File: src/rtl/bin_to_bcd.sv
// Registered binary-to-BCD converter: combinational double-dabble core, one output register
// stage, saturating to all-nines with an overflow flag when the value needs more digits.
module bin_to_bcd #(
   parameter int unsigned BIN_W  = 14,
   parameter int unsigned DIGITS = 4
) (
   input  logic                  clk,
   input  logic                  rst_n,
   input  logic [BIN_W-1:0]      bin,
   input  logic                  in_valid,
   output logic [4*DIGITS-1:0]   bcd,
   output logic                  ovf,
   output logic                  out_valid
);

   // Every 3 input bits add less than one decimal digit (8 < 10), so this always holds the result.
   localparam int unsigned ConvDigits = (BIN_W + 2) / 3;

   function automatic int unsigned pow10_minus1(input int unsigned n);
      int unsigned p;
      p = 1;
      for (int unsigned k = 0; k < n; k++) p = p * 10;
      return p - 1;
   endfunction

   localparam int unsigned MaxVal = pow10_minus1(DIGITS);

   logic [4*ConvDigits-1:0] scratch;
   logic [BIN_W-1:0]        bin_sh;
   logic [4*DIGITS-1:0]     bcd_d, bcd_q;
   logic                    ovf_d, ovf_q;
   logic                    valid_q;

   always_comb begin
      scratch = '0;
      bin_sh  = bin;
      for (int unsigned i = 0; i < BIN_W; i++) begin
         for (int unsigned d = 0; d < ConvDigits; d++) begin
            if (scratch[4*d +: 4] >= 4'd5) scratch[4*d +: 4] = scratch[4*d +: 4] + 4'd3;
         end
         scratch = {scratch[4*ConvDigits-2:0], bin_sh[BIN_W-1]};
         bin_sh  = bin_sh << 1;
      end
   end

   always_comb begin
      ovf_d = (32'(bin) > MaxVal);
      bcd_d = ovf_d ? {DIGITS{4'h9}} : scratch[4*DIGITS-1:0];
   end

   always_ff @(posedge clk) begin
      if (!rst_n) begin
         bcd_q   <= '0;
         ovf_q   <= 1'b0;
         valid_q <= 1'b0;
      end else begin
         valid_q <= in_valid;
         if (in_valid) begin
            bcd_q <= bcd_d;
            ovf_q <= ovf_d;
         end
      end
   end

   assign bcd       = bcd_q;
   assign ovf       = ovf_q;
   assign out_valid = valid_q;

endmodule

File: config.mk
export PLATFORM = ihp-sg13g2
export DESIGN_NAME = bin_to_bcd
export DESIGN_NICKNAME = d
export VERILOG_FILES = /design/src/rtl/bin_to_bcd.sv
export SDC_FILE = /design/constraint.sdc
export NUM_CORES = 1
export LEC_CHECK = 0
export ABC_AREA = 1
export BUFFER_PORTS_ARGS = -buffer_cell sg13g2_buf_2
export CAP_MARGIN = 20
export CELL_PAD_IN_SITES_DETAIL_PLACEMENT = 1
export CELL_PAD_IN_SITES_GLOBAL_PLACEMENT = 1
export CORE_ASPECT_RATIO = 1.4
export CORE_MARGIN = 35
export CORE_UTILIZATION = 46
export CTS_BUF_LIST = sg13g2_buf_16
export DETAILED_ROUTE_END_ITERATION = 10
export PLACE_DENSITY = 0.85
export SKIP_LAST_GASP = 1
export SYNTH_ARGS = -nofsm -noshare
export SYNTH_HDL_FRONTEND = slang
export SYNTH_SLANG_ARGS = --single-unit
File: constraint.sdc
create_clock -name clk -period 9.15 [get_ports clk]
set_input_delay 1.83 -clock clk [delete_from_list [all_inputs] [get_ports clk]]
set_output_delay 1.83 -clock clk [all_outputs]
set_load 0.02 [all_outputs]
# Word level (Yosys, flattened, before mapping)
# Index checks and enable logic that the tools add are counted.
# totals
wordCells,83
output_inout_bits,18
regBits,18
inputBits,17
# classes
mux,27
n_addsub,26
n_lt_le_gt_ge,27
# op_table
cell,count
2-to-1 mux 4 bit,24
greater-or-equal comparator 4 x 3 -> 1 bit (second input constant),22
adder 4 x 2 -> 4 bit (second input constant),21
2-to-1 mux 16 bit,1
greater-than comparator 14 bit (second input constant),1
adder 3 x 2 -> 4 bit (second input constant),3
greater-or-equal comparator 3 bit (second input constant),4
adder 3 x 2 -> 3 bit (second input constant),2
2-to-1 mux 3 bit,2

# Longest topological paths before layout
# Gate-level depths: netlist of run 1.
# logic_depth
word_depth,23
depth_mapped,55
mapped_depth_nobuf,55

# Worst setup path after synthesis of run 1
# Ideal clock, no wire load.
# synth_path
path_kind,input-to-reg
startpoint,input port bin[12]
endpoint,"register bcd_q[10], in the netlist bcd[10]"
slack_ns,4.235
stages,45
setup_time_ns,0.125
arrival_time_ns,4.790
n_path_buf,0
t_required_ns,9.025
path_cell_list,nand2_2 -> nand2_2 -> nand2_2 -> nand2_2 -> nand2_2 -> nand2_2 -> nand2_2 -> nand3_1 -> nand2_1 -> nand2_2 -> nand2_2 -> nand3_1 -> nand2_2 -> nand2_2 -> inv_2 -> nand2_2 -> nand2_1 -> nand2b_2 -> (+9 left out) -> o21ai_1 -> nand2_2 -> xnor2_1 -> nand2_1 -> nand2_2 -> nand2_2 -> xnor2_1 -> nand2_1 -> nand2_2 -> nand2_2 -> nand2_1 -> xor2_1 -> nand2_1 -> nand2_2 -> nand2_2 -> nand2b_1 -> a21o_1 -> a21oi_1
# synth_via
elab_chain_len,23
word_cells_on_any_way,65
classes_between,add/sub (21); order compare (22); mux (22)
# synth_lines
element,line,source
"start, declared",9,"input logic [BIN_W-1:0] bin,"
adder 3 x 2 -> 4 bit / greater-or-equal comparator 3 bit (equally long branches),39,if (scratch[4*d +: 4] >= 4'd5) scratch[4*d +: 4] = scratch[4*d +: 4] + 4'd3;
2-to-1 mux 4 bit,39,
adder 4 x 2 -> 4 bit / greater-or-equal comparator 4 x 3 -> 1 bit (equally long branches),39,
2-to-1 mux 4 bit,39,
greater-or-equal comparator 4 x 3 -> 1 bit / adder 4 x 2 -> 4 bit (equally long branches),39,
2-to-1 mux 4 bit,39,
"adder 4 x 2 -> 4 bit, or another cell as far along",39,
2-to-1 mux 4 bit,39,
(+7 left out),n/a,
2-to-1 mux 4 bit,39,
adder 4 x 2 -> 4 bit / greater-or-equal comparator 4 x 3 -> 1 bit (equally long branches),39,
2-to-1 mux 4 bit,39,
adder 4 x 2 -> 4 bit / greater-or-equal comparator 4 x 3 -> 1 bit (equally long branches),39,
2-to-1 mux 4 bit,39,
adder 4 x 2 -> 4 bit / greater-or-equal comparator 4 x 3 -> 1 bit (equally long branches),39,
2-to-1 mux 4 bit,39,
2-to-1 mux 16 bit (*),48,bcd_d = ovf_d ? {DIGITS{4'h9}} : scratch[4*DIGITS-1:0];
"end signal, assigned",53,bcd_q <= '0;
"end signal, assigned",59,bcd_q <= bcd_d;
"end, declared",30,"logic [4*DIGITS-1:0] bcd_d, bcd_q;"
# Mark *: on every way between the ends. The rest lies on a longest branch, timed or not.
# A chain may end at the register's enable or synchronous reset.

# Final worst setup path of run 1
# layout_path
startpoint,input port bin[13]
endpoint,"register bcd_q[6], in the netlist bcd[6]"
# layout_via
elab_chain_len,23
word_cells_on_any_way,56
classes_between,add/sub (18); order compare (19); mux (19)
# layout_lines
element,line
adder 3 x 2 -> 4 bit / greater-or-equal comparator 3 bit (equally long branches),39
2-to-1 mux 4 bit,39
greater-or-equal comparator 4 x 3 -> 1 bit / adder 4 x 2 -> 4 bit (equally long branches),39
2-to-1 mux 4 bit,39
adder 4 x 2 -> 4 bit / greater-or-equal comparator 4 x 3 -> 1 bit (equally long branches),39
2-to-1 mux 4 bit,39
"adder 4 x 2 -> 4 bit, or another cell as far along",39
2-to-1 mux 4 bit,39
(+7 left out),n/a
2-to-1 mux 4 bit,39
adder 4 x 2 -> 4 bit / greater-or-equal comparator 4 x 3 -> 1 bit (equally long branches),39
2-to-1 mux 4 bit,39
adder 4 x 2 -> 4 bit / greater-or-equal comparator 4 x 3 -> 1 bit (equally long branches),39
2-to-1 mux 4 bit,39
adder 4 x 2 -> 4 bit / greater-or-equal comparator 4 x 3 -> 1 bit (equally long branches),39
2-to-1 mux 4 bit,39
2-to-1 mux 16 bit (*),48
# Marked as above.

==> impl_table.tex, run 1 <==
\begin{tabular}{lr}
\hline
Metric & Value \\
\hline
\multicolumn{2}{l}{\textbf{CTS}} \\
TritonCTS buffer count & 5 \\
CTS H-tree lvls & 2 \\
Clock insertion delay at the later pin of the skew report & 0.13 ns \\
Cell at the root of the clock tree & buf\_16 \\
Number of instances resized during post-cts repair & 0 \\
Clock-pin slew on the worst setup and hold paths & 0.02 ns \\
Hold buffer count at cts & 0 \\
Postcts setup bufs & 0 \\
Clk sink count & 18 \\
CTS tree & done \\
Bufs on Longest Clock Path & 2 \\
\multicolumn{2}{l}{\textbf{Setup path}} \\
R2r endpoint & bcd[6] \\
Worst R2R Path Depth & 2 \\
Data arrival time of the worst path & 5.52 ns \\
Cell with the largest stage delay on the worst path & o21ai\_1 \\
Start of the worst register-to-register path & bcd[6] \\
CP required & 9.16 ns \\
Biggest fanout along the worst timing path & 6 \\
Startpoint kind of the worst setup timing path & input port \\
Kind of critical path & input port to flip-flop \\
Register-to-register setup slack & 8.67 ns \\
Largest stage delay on the critical path & 0.20 ns \\
Critical Path Source & bin[13] \\
Critical path capture point type & flip-flop \\
Most frequent cell on the critical path & nand2\_2 \\
\multicolumn{2}{l}{\textbf{STA}} \\
Worst setup skew after layout & 0 ns \\
Fin. Hold Viols & 0 \\
Maximum clock frequency & 181.4 MHz \\
Final critical-path required period & 5.512 ns \\
Number of max-fanout violations in the final report & 0 \\
Setup violations, final & 0 \\
Worst Max-Slew Pin Slew & 0.2373 ns \\
RSZ-0062 raised after global routing & false \\
Worst-case headroom to the max-slew limit & 0.9054 \\
Count of final max-slew check failures & 0 \\
Final-layout setup total negative slack & 0 ns \\
Ratio of final minimum period to clock period & 0.6024 \\
\multicolumn{2}{l}{\textbf{GRT}} \\
Global-route wire length before repair & 13,770 µm \\
GR Metal2 Demand/Resource & 0.1337 \\
Gr ovfl total & 0 \\
Combined global-route utilization of all metal layers & 0.04447 \\
Via count of the first global-routing pass & 2,242 \\
Routing layer with the top usage in global route & Metal2 \\
Metal3 layer usage reported by global route & 0.05336 \\
Maximum number of pins on one net before global-route repair & 9 \\
Metal4 Track Usage GR & 0 \\
Antenna violations before repair & 0 \\
\multicolumn{2}{l}{\textbf{Die}} \\
Number of well-tap cells placed & 0 \\
Row cnt & 27 \\
Total core area & 7838 µm² \\
Die H & 178.0 µm \\
DIE AREA & 26,180 µm² \\
Horizontal die dimension & 147.1 µm \\
Initial core utilization & 0.4887 \\
Number of top-level design ports & 35 \\
\multicolumn{2}{l}{\textbf{Layout}} \\
Antenna diode instance count & 0 \\
Final nets & 443 \\
Fraction of final layout cells with drive strength greater than 1 & 0.2347 \\
Number of fill cells & 668 \\
Most frequent cells in the layout & nand2\_1 (98), nand2\_2 (52), inv\_1 (47), nand3\_1 (37), buf\_2 (34) \\
Area growth syn-to-layout & 18.05\% \\
Commonest non-fill, non-tap cell in the layout & nand2\_1 \\
\multicolumn{2}{l}{\textbf{Hold path}} \\
Hold path start & bcd[3] \\
Cell depth of the worst min-delay path & 2 \\
Class of the most critical hold timing path & flip-flop to flip-flop \\
End of the worst hold path & bcd[3] \\
\multicolumn{2}{l}{\textbf{Place}} \\
Post-DP HPWL & 7452 µm \\
Final weighted congestion of routability-driven global placement & 0.4721 \\
Count of input and output buffers & 34 \\
\multicolumn{2}{l}{\textbf{Drt}} \\
DRC Markers & 0 \\
Total Routed Length & 8625 µm \\
Number of detailed-route iterations in the first pass & 4 \\
Vias & 2,249 \\
Number of vias per cell & 5.279 \\
Number of nets with antenna violations after detailed routing & 0 \\
Violation count after the first detailed-routing iteration & 95 \\
WL per Instance & 20.25 µm \\
\multicolumn{2}{l}{\textbf{Yosys}} \\
Syn Inst Count & 365 \\
Post-synth design cell area & 3830 µm² \\
Number of synthesized register bits & 18 \\
Area share of the largest cell type after synthesis & 0.2302 \\
Cell types with the largest area share after synthesis & dfrbpq\_1 (23\%), nand2\_1 (19\%), nand2\_2 (15\%), nand3\_1 (8.8\%), inv\_1 (6.4\%) \\
Synth Area per Inst & 10.49 µm² \\
Register area share after synthesis & 0.2302 \\
Cell type with the highest aggregate area in the netlist & dfrbpq\_1 \\
Synthesis warning total & 1 \\
Number of distinct library cells after synthesis & 25 \\
\multicolumn{2}{l}{\textbf{Run}} \\
Number of maximum-capacitance violations & 0 \\
\multicolumn{2}{l}{\textbf{Status}} \\
Run status & complete, no violations \\
\hline
\end{tabular}
-- area by class of cell --
type | count | area [µm²] | share of cell area
clock buffers | 5 | 226.8 | 0.05016
clock inverters | 2 | 10.89 | 0.002408
inverters | 50 | 281.2 | 0.06220
multi-input cells | 294 | 2645 | 0.5851
flip-flops and latches | 18 | 881.8 | 0.1950
tie cells | 18 | 130.6 | 0.02889
repair buffers | 39 | 344.7 | 0.07624
-- synthesized netlist by cell type --
library cell   n
nand2b_2       2
a21oi_1       23
xnor2_1        6
a21o_1         3
nor2b_1        7
o21ai_1       16
nand2_1       98
nor4_1         1
dfrbpq_1      18
nand2_2       52
nor3_1         2
inv_1         45
nand3b_1       2
or2_1          4
nor2_2         1
a22oi_1        3
xor2_1         1
a21oi_2        1
tiehi          1
nand3_1       37
nand4_1        3
buf_1          2
nor2_1        14
inv_2          5
nand2b_1      18
-- sequential cells by signal, indices dropped and copies added (netlist names) --
name	cells
ovf	1
out_valid	1
bcd	16
-- how the worst max path moves through the flow --
| stage | to | slack, ns |
|---|---|---|
| floorplan | bcd[10] | 4.23 |
| global placement | bcd[6] | 3.74 |
| detailed placement | bcd[6] | 3.48 |
| CTS | bcd[6] | 3.62 |
| global route | bcd[6] | 3.16 |
| finish | bcd[6] | 3.64 |
-- worst max-delay path, delay by kind of cell --
family / cells / cell delay (ns)
compound gates: 2 / 0.26
buf+inv: 4 / 0.28
simple gates: 40 / 3.11
-- layer usage --
layer / vias up / share of wire / wire [µm]
Metal1: 1277 / - / -
Metal3: 12 / 0.34 / 2952
Metal4: 0 / 0.0060 / 52
Metal5: - / 0 / 0
Metal2: 960 / 0.65 / 5620
-- per-stage QoR --
stage | setup WS, ns | area [µm²] | cells | util | hold WS, ns
final | 3.638 | 4521 | 426 | 0.5769 | 0.3010
after CTS | 3.621 | 4521 | 426 | 0.5769 | 0.3060
after global routing | 3.160 | 4521 | 426 | 0.5769 | 0.3210
after detailed placement | 3.480 | 4284 | 419 | 0.5465 | 0.2990
after global placement | 3.737 | 4284 | 419 | 0.5465 | 0.2937
after floorplan | 4.235 | 3954 | 382 | - | 0.3420
-- logic make-up (layout without fill, tap and decap cells) --
group | count (synthesis) | in the layout | synth area share
flops | 18 | 18 | 0.2302
compound gates | 46 | 46 | 0.1146
buf+inv | 52 | 96 | 0.07722
other cells | 1 | 18 | 0.001895
simple gates | 241 | 241 | 0.5495
xor+xnor | 7 | 7 | 0.02653
Power of run 1 is left out: the tool's default activity adds up to more than one toggle a clock period on the data nets, which glitch-free logic cannot reach.
==> run 2, diff against run 1 <==
--- a/config.mk
+++ b/config.mk
@@ -5,7 +5,7 @@
 export SDC_FILE = /design/constraint.sdc
 export NUM_CORES = 1
 export LEC_CHECK = 0
-export ABC_AREA = 1
+export ABC_AREA = 0
 export BUFFER_PORTS_ARGS = -buffer_cell sg13g2_buf_2
 export CAP_MARGIN = 20
 export CELL_PAD_IN_SITES_DETAIL_PLACEMENT = 1
@@ -15,7 +15,7 @@
 export CORE_UTILIZATION = 46
 export CTS_BUF_LIST = sg13g2_buf_16
 export DETAILED_ROUTE_END_ITERATION = 10
-export PLACE_DENSITY = 0.85
+export PLACE_DENSITY = 0.78
 export SKIP_LAST_GASP = 1
 export SYNTH_ARGS = -nofsm -noshare
 export SYNTH_HDL_FRONTEND = slang
==> constraint.sdc (replaced) <==
create_clock -name clk -period 5.2 [get_ports clk]
set_input_delay 1.04 -clock clk [delete_from_list [all_inputs] [get_ports clk]]
set_output_delay 1.04 -clock clk [all_outputs]
set_load 0.02 [all_outputs]
==> run 2 against run 1 <==
Sequential cell count unchanged. Clock skew unchanged. Clock-buffer cell count unchanged. Die area increased by 49%. Critical path depth decreased by 26. Worst hold slack got worse by 0.017 ns. Synthesized cell count increased by 81%. Non-clock buffer count increased by 56. Synthesized area increased by 94%. Global-route usage increased by 2.0 points.
==> impl_table.tex, run 2 <==
\begin{tabular}{lr}
\hline
Metric & Value \\
\hline
\multicolumn{2}{l}{\textbf{Yosys}} \\
Number of distinct library cells after synthesis & 40 (+60\%) \\
Primary FF master, synth & dfrbpq\_1 \\
Register area share after synthesis & 0.1186 (-0.1116) \\
Cell type with the highest aggregate area in the netlist & dfrbpq\_1 \\
Number of synthesized register bits & 18 (unchanged) \\
Top cells by instance count after synthesis & o21ai\_1 (81), nand2\_1 (54), nor2\_1 (54) \\
Most common cell in the netlist & o21ai\_1 \\
Syn Inst Count & 662 (+81\%) \\
Area share of the largest cell type after synthesis & 0.1186 (-0.1116) \\
Cell types with the largest area share after synthesis & dfrbpq\_1 (12\%), o21ai\_1 (9.9\%), a21oi\_1 (6.3\%), nand2\_1 (5.3\%), nor2\_1 (5.3\%) \\
Synth Area per Inst & 11.23 µm² (+7.0\%) \\
Synthesis warning total & 1 (unchanged) \\
Post-synth design cell area & 7434 µm² (+94\%) \\
\multicolumn{2}{l}{\textbf{CTS}} \\
CTS tree & done \\
Hold buffer count at cts & 0 (unchanged) \\
Clock-pin slew on the worst setup and hold paths & 0.02 ns (about the same) \\
Clk sink count & 18 (unchanged) \\
Number of instances resized during post-cts repair & 0 (unchanged) \\
TritonCTS buffer count & 5 (unchanged) \\
CTS H-tree lvls & 2 (unchanged) \\
Clock insertion delay at the later pin of the skew report & 0.13 ns (about the same) \\
Postcts setup bufs & 0 (unchanged) \\
Bufs on Longest Clock Path & 2 (unchanged) \\
Cell at the root of the clock tree & buf\_16 \\
\multicolumn{2}{l}{\textbf{Drt}} \\
Number of nets with antenna violations after detailed routing & 0 (unchanged) \\
WL per Instance & 27.22 µm (+34\%) \\
DRC Markers & 0 (unchanged) \\
Total Routed Length & 19,240 µm (+120\%) \\
Vias & 5,006 (+120\%) \\
Number of detailed-route iterations in the first pass & 5 (+1) \\
Violation count after the first detailed-routing iteration & 327 (+240\%) \\
Number of vias per cell & 7.081 (+34\%) \\
\multicolumn{2}{l}{\textbf{Die}} \\
Horizontal die dimension & 177.4 µm (+21\%) \\
DIE AREA & 39,110 µm² (+49\%) \\
Number of well-tap cells placed & 0 (unchanged) \\
Total core area & 15,780 µm² (+100\%) \\
Die H & 220.4 µm (+24\%) \\
Number of top-level design ports & 35 (unchanged) \\
Initial core utilization & 0.4711 (-0.01758) \\
Row cnt & 39 (+44\%) \\
\multicolumn{2}{l}{\textbf{Place}} \\
Count of input and output buffers & 34 (unchanged) \\
Post-DP HPWL & 15,790 µm (+110\%) \\
Final weighted congestion of routability-driven global placement & 0.5348 (+13\%) \\
\multicolumn{2}{l}{\textbf{Setup path}} \\
Critical path capture point type & flip-flop \\
Sum of buffers and inverters on the critical path & 5 (+1) \\
Cell chain of the critical path & buf\_2 > buf\_1 > buf\_1 > nor2b\_2 > nand3\_1 > and3\_1 > o21ai\_1 > buf\_1 > a221oi\_1 > or3\_1 > a221oi\_1 > o21ai\_1 > buf\_1 > and2\_1 > o21ai\_1 > nand4\_1 > nor2\_2 > nor2\_1 > o21ai\_1 > a21o\_1 \\
Largest stage delay on the critical path & 0.35 ns (+0.15 ns) \\
Biggest fanout along the worst timing path & 8 (+2) \\
Data arrival time of the worst path & 4.40 ns (-1.12 ns) \\
Kind of critical path & input port to flip-flop \\
Cell with the largest stage delay on the worst path & a221oi\_1 \\
Startpoint kind of the worst setup timing path & input port \\
Kind of cell adding the most delay to the critical path & compound AO/OA/AOI/OAI gates \\
CP required & 5.22 ns (-3.94 ns) \\
\multicolumn{2}{l}{\textbf{STA}} \\
Final critical-path required period & 4.384 ns \\
Worst Max-Slew Pin Slew & 0.3952 ns (+0.1579 ns) \\
Setup violations, final & 0 (unchanged) \\
Worst setup skew after layout & 0 ns (unchanged) \\
Worst-case headroom to the max-slew limit & 0.8424 (-0.06296) \\
Count of final max-slew check failures & 0 (unchanged) \\
Final-layout setup total negative slack & 0 ns (unchanged) \\
Maximum clock frequency & 228.1 MHz \\
Number of max-fanout violations in the final report & 0 (unchanged) \\
RSZ-0062 raised after global routing & false \\
Ratio of final minimum period to clock period & 0.8432 \\
Hold Slack & 0.2841 ns (-0.01688 ns) \\
Fin. Hold Viols & 0 (unchanged) \\
\multicolumn{2}{l}{\textbf{Layout}} \\
Fraction of final layout cells with drive strength greater than 1 & 0.09618 (-0.1386) \\
Commonest non-fill, non-tap cell in the layout & o21ai\_1 \\
Max FFs per register & 16 (unchanged) \\
Final nets & 724 (+63\%) \\
Area growth syn-to-layout & 3.734\% \\
Antenna diode instance count & 0 (unchanged) \\
Most frequent cells in the layout & o21ai\_1 (81), buf\_1 (61), nand2\_1 (54), nor2\_1 (54), a21oi\_1 (52) \\
\multicolumn{2}{l}{\textbf{Pwr}} \\
Int Pwr & 0.5414 mW \\
Proportion of power drawn by the clock network & 0.207 \\
Portion of total power attributed to combinational logic & 0.554 \\
Worst-case vdd ir drop & 2133 µV \\
Sequential fraction of design power & 0.239 \\
Psw & 0.3818 mW \\
Leakage component of the power & 452.7 nW \\
Net switching share of the total power & 0.4134 \\
Power density cells & 119.8 nW/µm² \\
\multicolumn{2}{l}{\textbf{GRT}} \\
Maximum number of pins on one net before global-route repair & 9 (unchanged) \\
Antenna violations before repair & 0 (unchanged) \\
Via count of the first global-routing pass & 4,909 (+120\%) \\
Combined global-route utilization of all metal layers & 0.06416 (+0.01969) \\
Global-route wire length before repair & 30,880 µm (+120\%) \\
Gr ovfl total & 0 (unchanged) \\
\multicolumn{2}{l}{\textbf{Run}} \\
Number of maximum-capacitance violations & 0 (unchanged) \\
\multicolumn{2}{l}{\textbf{Status}} \\
Run status & complete, no violations \\
\multicolumn{2}{l}{\textbf{Hold path}} \\
Class of the most critical hold timing path & flip-flop to flip-flop \\
\hline
\end{tabular}
==> run 2: logic make-up (layout without fill, tap and decap cells) <==
kind of cell / count (synthesis) / count (layout) / synth area share
other: 1 / 18 / 0.0009765
and+or+nand+nor: 308 / 308 / 0.3950
muxes: 12 / 12 / 0.03198
xor gates and xnor gates: 12 / 12 / 0.02344
buffers and inverters: 97 / 125 / 0.1296
AOI/OAI and AO/OA: 214 / 214 / 0.3004
DFF: 18 / 18 / 0.1186
==> run 2: power by group through the flow <==
stage | combinational [mW] | clock [mW] | sequential [mW]
detailed placement | 0.506 | 0 | 0.222
floorplan | 0.407 | 0 | 0.232
CTS | 0.508 | 0.192 | 0.221
finish | 0.512 | 0.191 | 0.221
global route | 0.567 | 0.196 | 0.222
global placement | 0.488 | 0 | 0.221
==> run 2: path summary, 6_finish.rpt <==
check	start	endpoint	slack (ns)	cells past startpoint
setup / recovery	bin[8]	bcd[6]	0.82	20
hold / removal	bcd[2]	bcd[2]	0.28	2
setup reg to reg	bcd[11]	bcd[11]	4.62	3
hold reg to reg	bcd[2]	bcd[2]	0.28	2
==> run 2: worst reg2reg max path, stage by stage (launching register included) <==
cell and delay, ns:
dfrbpq_1 0.18, o21ai_1 0.07, or2_1 0.12, nor4_2 0.07
==> run 2: layout make-up <==
type                       count  area, µm²
tie                           18      130.6
timing repair buffer          95      751.2
clock buffer                   5      226.8
multi-input combinational    546       5581
inverter                      23      128.8
sequential                    18      881.8
clock inverter                 2      10.89
fill                        1289       8069
==> run 2: metal layers <==
| metal | track usage | vias up | routed length (µm) |
|---|---|---|---|
| Metal5 | 0 | - | 0 |
| Metal4 | 0.001807 | 0 | 778 |
| Metal3 | 0.08146 | 140 | 7322 |
| Metal2 | 0.1847 | 2387 | 11140 |
| Metal1 | - | 2479 | - |
==> run 2: through the flow <==
step           cells  instance area, µm²  setup slack (ns)  power (mW)  utilization
2_1_floorplan    679                7557             1.844      0.6395            -
3_3_place_gp     700                7474            0.9126      0.7090       0.4736
3_5_place_dp     700                7474            0.7201      0.7276       0.4736
4_1_cts          707                7711            0.8625      0.9211       0.4887
5_1_grt          707                7711            0.4970      0.9855       0.4887
6_report         707                7711            0.8155      0.9237       0.4887
(Power assumes the default switching activity.)
==> run 3, diff against run 2 <==
--- a/config.mk
+++ b/config.mk
@@ -12,10 +12,10 @@
 export CELL_PAD_IN_SITES_GLOBAL_PLACEMENT = 1
 export CORE_ASPECT_RATIO = 1.4
 export CORE_MARGIN = 35
-export CORE_UTILIZATION = 46
+export CORE_UTILIZATION = 43
 export CTS_BUF_LIST = sg13g2_buf_16
 export DETAILED_ROUTE_END_ITERATION = 10
-export PLACE_DENSITY = 0.78
+export PLACE_DENSITY = 0.77
 export SKIP_LAST_GASP = 1
 export SYNTH_ARGS = -nofsm -noshare
 export SYNTH_HDL_FRONTEND = slang
==> constraint.sdc (replaced) <==
create_clock -name clk -period 3.8 [get_ports clk]
set_input_delay 0.76 -clock clk [delete_from_list [all_inputs] [get_ports clk]]
set_output_delay 0.76 -clock clk [all_outputs]
set_load 0.02 [all_outputs]
==> run 3 against run 2 <==
Core utilization is 1.3 points lower. Cell count is 4.2% higher. Register-to-register slack worse by 1.4 ns. Setup slack worse by 0.68 ns. Clock-buffer cell count stayed put. Non-clock buffer count is 30 higher. Sequential cell count stayed put. Total power is 41% higher. Critical path depth stayed put. Critical endpoint is now bcd[7]. Largest power group unchanged.
==> impl_table.tex, run 3 (synthesized netlist as in run 2, its figures left out) <==
\begin{tabular}{lr}
\hline
Metric & Value \\
\hline
\multicolumn{2}{l}{\textbf{Drt}} \\
DRC Markers & 0 (unchanged) \\
Number of detailed-route iterations in the first pass & 5 (unchanged) \\
Total Routed Length & 20,210 µm (+5.0\%) \\
Violation count after the first detailed-routing iteration & 373 (+14\%) \\
Number of vias per cell & 7.227 (+2.1\%) \\
Number of nets with antenna violations after detailed routing & 0 (unchanged) \\
Vias & 5,326 (+6.4\%) \\
WL per Instance & 27.42 µm (+0.76\%) \\
\multicolumn{2}{l}{\textbf{GRT}} \\
Gr ovfl total & 0 (unchanged) \\
Maximum number of pins on one net before global-route repair & 9 (unchanged) \\
Global-route wire length before repair & 31,670 µm (+2.5\%) \\
Antenna violations before repair & 0 (unchanged) \\
Via count of the first global-routing pass & 5,004 (+1.9\%) \\
Combined global-route utilization of all metal layers & 0.06220 (-0.001960) \\
\multicolumn{2}{l}{\textbf{Setup path}} \\
Kind of critical path & input port to flip-flop \\
Biggest fanout along the worst timing path & 8 (unchanged) \\
Most frequent cell on the critical path & buf\_1 \\
Critical path capture point type & flip-flop \\
CP required & 3.81 ns (-1.41 ns) \\
Cell chain of the critical path & buf\_2 > buf\_1 > nor2b\_2 > nand3\_1 > and3\_1 > o21ai\_1 > buf\_2 > buf\_1 > nand2\_1 > a221oi\_1 > a22oi\_1 > nand3b\_1 > and4\_1 > buf\_1 > xnor2\_1 > a221oi\_1 > o21ai\_1 > nor2\_1 > nor2b\_1 > nor3\_1 \\
Data arrival time of the worst path & 3.67 ns (-0.73 ns) \\
Largest stage delay on the critical path & 0.21 ns (-0.14 ns) \\
Cell with the largest stage delay on the worst path & a221oi\_1 \\
Startpoint kind of the worst setup timing path & input port \\
\multicolumn{2}{l}{\textbf{Place}} \\
Instance area after placement & 7650 µm² (+2.4\%) \\
Final weighted congestion of routability-driven global placement & 0.5337 (-0.21\%) \\
Count of input and output buffers & 34 (unchanged) \\
Post-DP HPWL & 16,680 µm (+5.6\%) \\
\multicolumn{2}{l}{\textbf{STA}} \\
Worst-case headroom to the max-slew limit & 0.8541 (+0.01170) \\
Maximum clock frequency & 273.0 MHz \\
Worst setup skew after layout & 0 ns (unchanged) \\
Final critical-path required period & 3.662 ns \\
Fin. Hold Viols & 0 (unchanged) \\
Worst Max-Slew Pin Slew & 0.3658 ns (-0.02932 ns) \\
Setup violations, final & 0 (unchanged) \\
Number of max-fanout violations in the final report & 0 (unchanged) \\
Count of final max-slew check failures & 0 (unchanged) \\
Ratio of final minimum period to clock period & 0.9638 \\
\multicolumn{2}{l}{\textbf{CTS}} \\
TritonCTS buffer count & 5 (unchanged) \\
Clock insertion delay at the later pin of the skew report & 0.13 ns (about the same) \\
Clock-pin slew on the worst setup and hold paths & 0.02 ns (about the same) \\
Bufs on Longest Clock Path & 2 (unchanged) \\
Cell at the root of the clock tree & buf\_16 \\
CTS H-tree lvls & 2 (unchanged) \\
Clk sink count & 18 (unchanged) \\
CTS tree & done \\
\multicolumn{2}{l}{\textbf{Die}} \\
Number of top-level design ports & 35 (unchanged) \\
Number of well-tap cells placed & 0 (unchanged) \\
DIE AREA & 40,860 µm² (+4.5\%) \\
Initial core utilization & 0.4434 (-0.02768) \\
Die H & 225.6 µm (+2.3\%) \\
Row cnt & 40 (+2.6\%) \\
Horizontal die dimension & 181.1 µm (+2.1\%) \\
Total core area & 16,770 µm² (+6.2\%) \\
\multicolumn{2}{l}{\textbf{Pwr}} \\
Total power consumption of the routed design & 1.304 mW (+41\%) \\
Worst-case vdd ir drop & 2266 µV (+6.2\%) \\
Leakage component of the power & 494.5 nW (+9.3\%) \\
Power density cells & 163.5 nW/µm² (+37\%) \\
\multicolumn{2}{l}{\textbf{Layout}} \\
Area growth syn-to-layout & 7.249\% \\
Layout Cell Area excl Fill & 7972 µm² (+3.4\%) \\
Post-route core utilization & 0.4755 (-0.01313) \\
Commonest non-fill, non-tap cell in the layout & buf\_1 \\
Number of fill cells & 1,377 (+6.8\%) \\
Most frequent cells in the layout & buf\_1 (83), o21ai\_1 (81), nor2\_1 (54), nand2\_1 (53), a21oi\_1 (50) \\
Max FFs per register & 16 (unchanged) \\
Fraction of final layout cells with drive strength greater than 1 & 0.1072 (+0.01101) \\
Final nets & 754 (+4.1\%) \\
Antenna diode instance count & 0 (unchanged) \\
\multicolumn{2}{l}{\textbf{Status}} \\
Run status & complete, no violations \\
\multicolumn{2}{l}{\textbf{Run}} \\
Number of maximum-capacitance violations & 0 (unchanged) \\
\multicolumn{2}{l}{\textbf{Hold path}} \\
Class of the most critical hold timing path & flip-flop to flip-flop \\
\hline
\end{tabular}
==> run 3: cell count changes in the layout (fill, tap and decap cells not counted), sizes merged <==
cell	delta
buf	+30
==> run 3: power by group <==
group / internal [mW] / switching (mW) / total (mW)
logic: 0.276 / 0.468 / 0.743
clock network: 0.193 / 0.0651 / 0.258
registers: 0.293 / 0.00854 / 0.302
total: 0.762 / 0.541 / 1.30
==> run 3: cell type report <==
class / instances / area (µm²) / area share
clock buffers: 5 / 226.8 / 0.02845
multi-input cells: 546 / 5596 / 0.7019
clock inverters: 2 / 10.89 / 0.001365
tie cells: 18 / 130.6 / 0.01639
flip-flops and latches: 18 / 881.8 / 0.1106
repair buffers: 125 / 997.9 / 0.1252
inverters: 23 / 128.8 / 0.01616
==> run 3: repair_timing <==
action	in CTS	in global routing
resized for setup	0	4
setup buffers	0	9
hold buffers	0	0
endpoints found under the setup margin	0	14
==> run 3: through the flow <==
stage	hold slack (ns)	setup TNS [ns]	worst slack, ns	std cells
2_1_floorplan	0.3219	0	0.7237	679
3_3_place_gp	0.2717	0	0.09393	721
3_5_place_dp	0.2815	-0.2478	-0.07629	721
4_1_cts	0.2850	0	0.05119	728
5_1_grt	0.3109	-0.008952	-0.008952	737
6_report	0.2833	0	0.1375	737
==> run 3: metal layers <==
layer | wire (µm) | global-route usage | share of wire
Metal2 | 11250 | 0.1804 | 0.56
Metal3 | 7586 | 0.07817 | 0.38
Metal4 | 1376 | 0.001700 | 0.068
Metal5 | 0 | 0 | 0
==> run 3: worst paths after layout <==
| kind | startpoint | to | slack (ns) | cells past startpoint |
|---|---|---|---|---|
| max | bin[8] | bcd[7] | 0.14 | 20 |
| min | bcd[2] | bcd[2] | 0.28 | 2 |
| max reg2reg | bcd[11] | bcd[11] | 3.22 | 3 |
| min reg2reg | bcd[2] | bcd[2] | 0.28 | 2 |
==> run 3: critical path: cells and delay by family <==
kind,cells,cell delay (ns)
XOR/XNOR,1,0.14
buffers and inverters,5,0.73
AND/OR/NAND/NOR,9,1.20
AO/OA/AOI/OAI,5,0.84
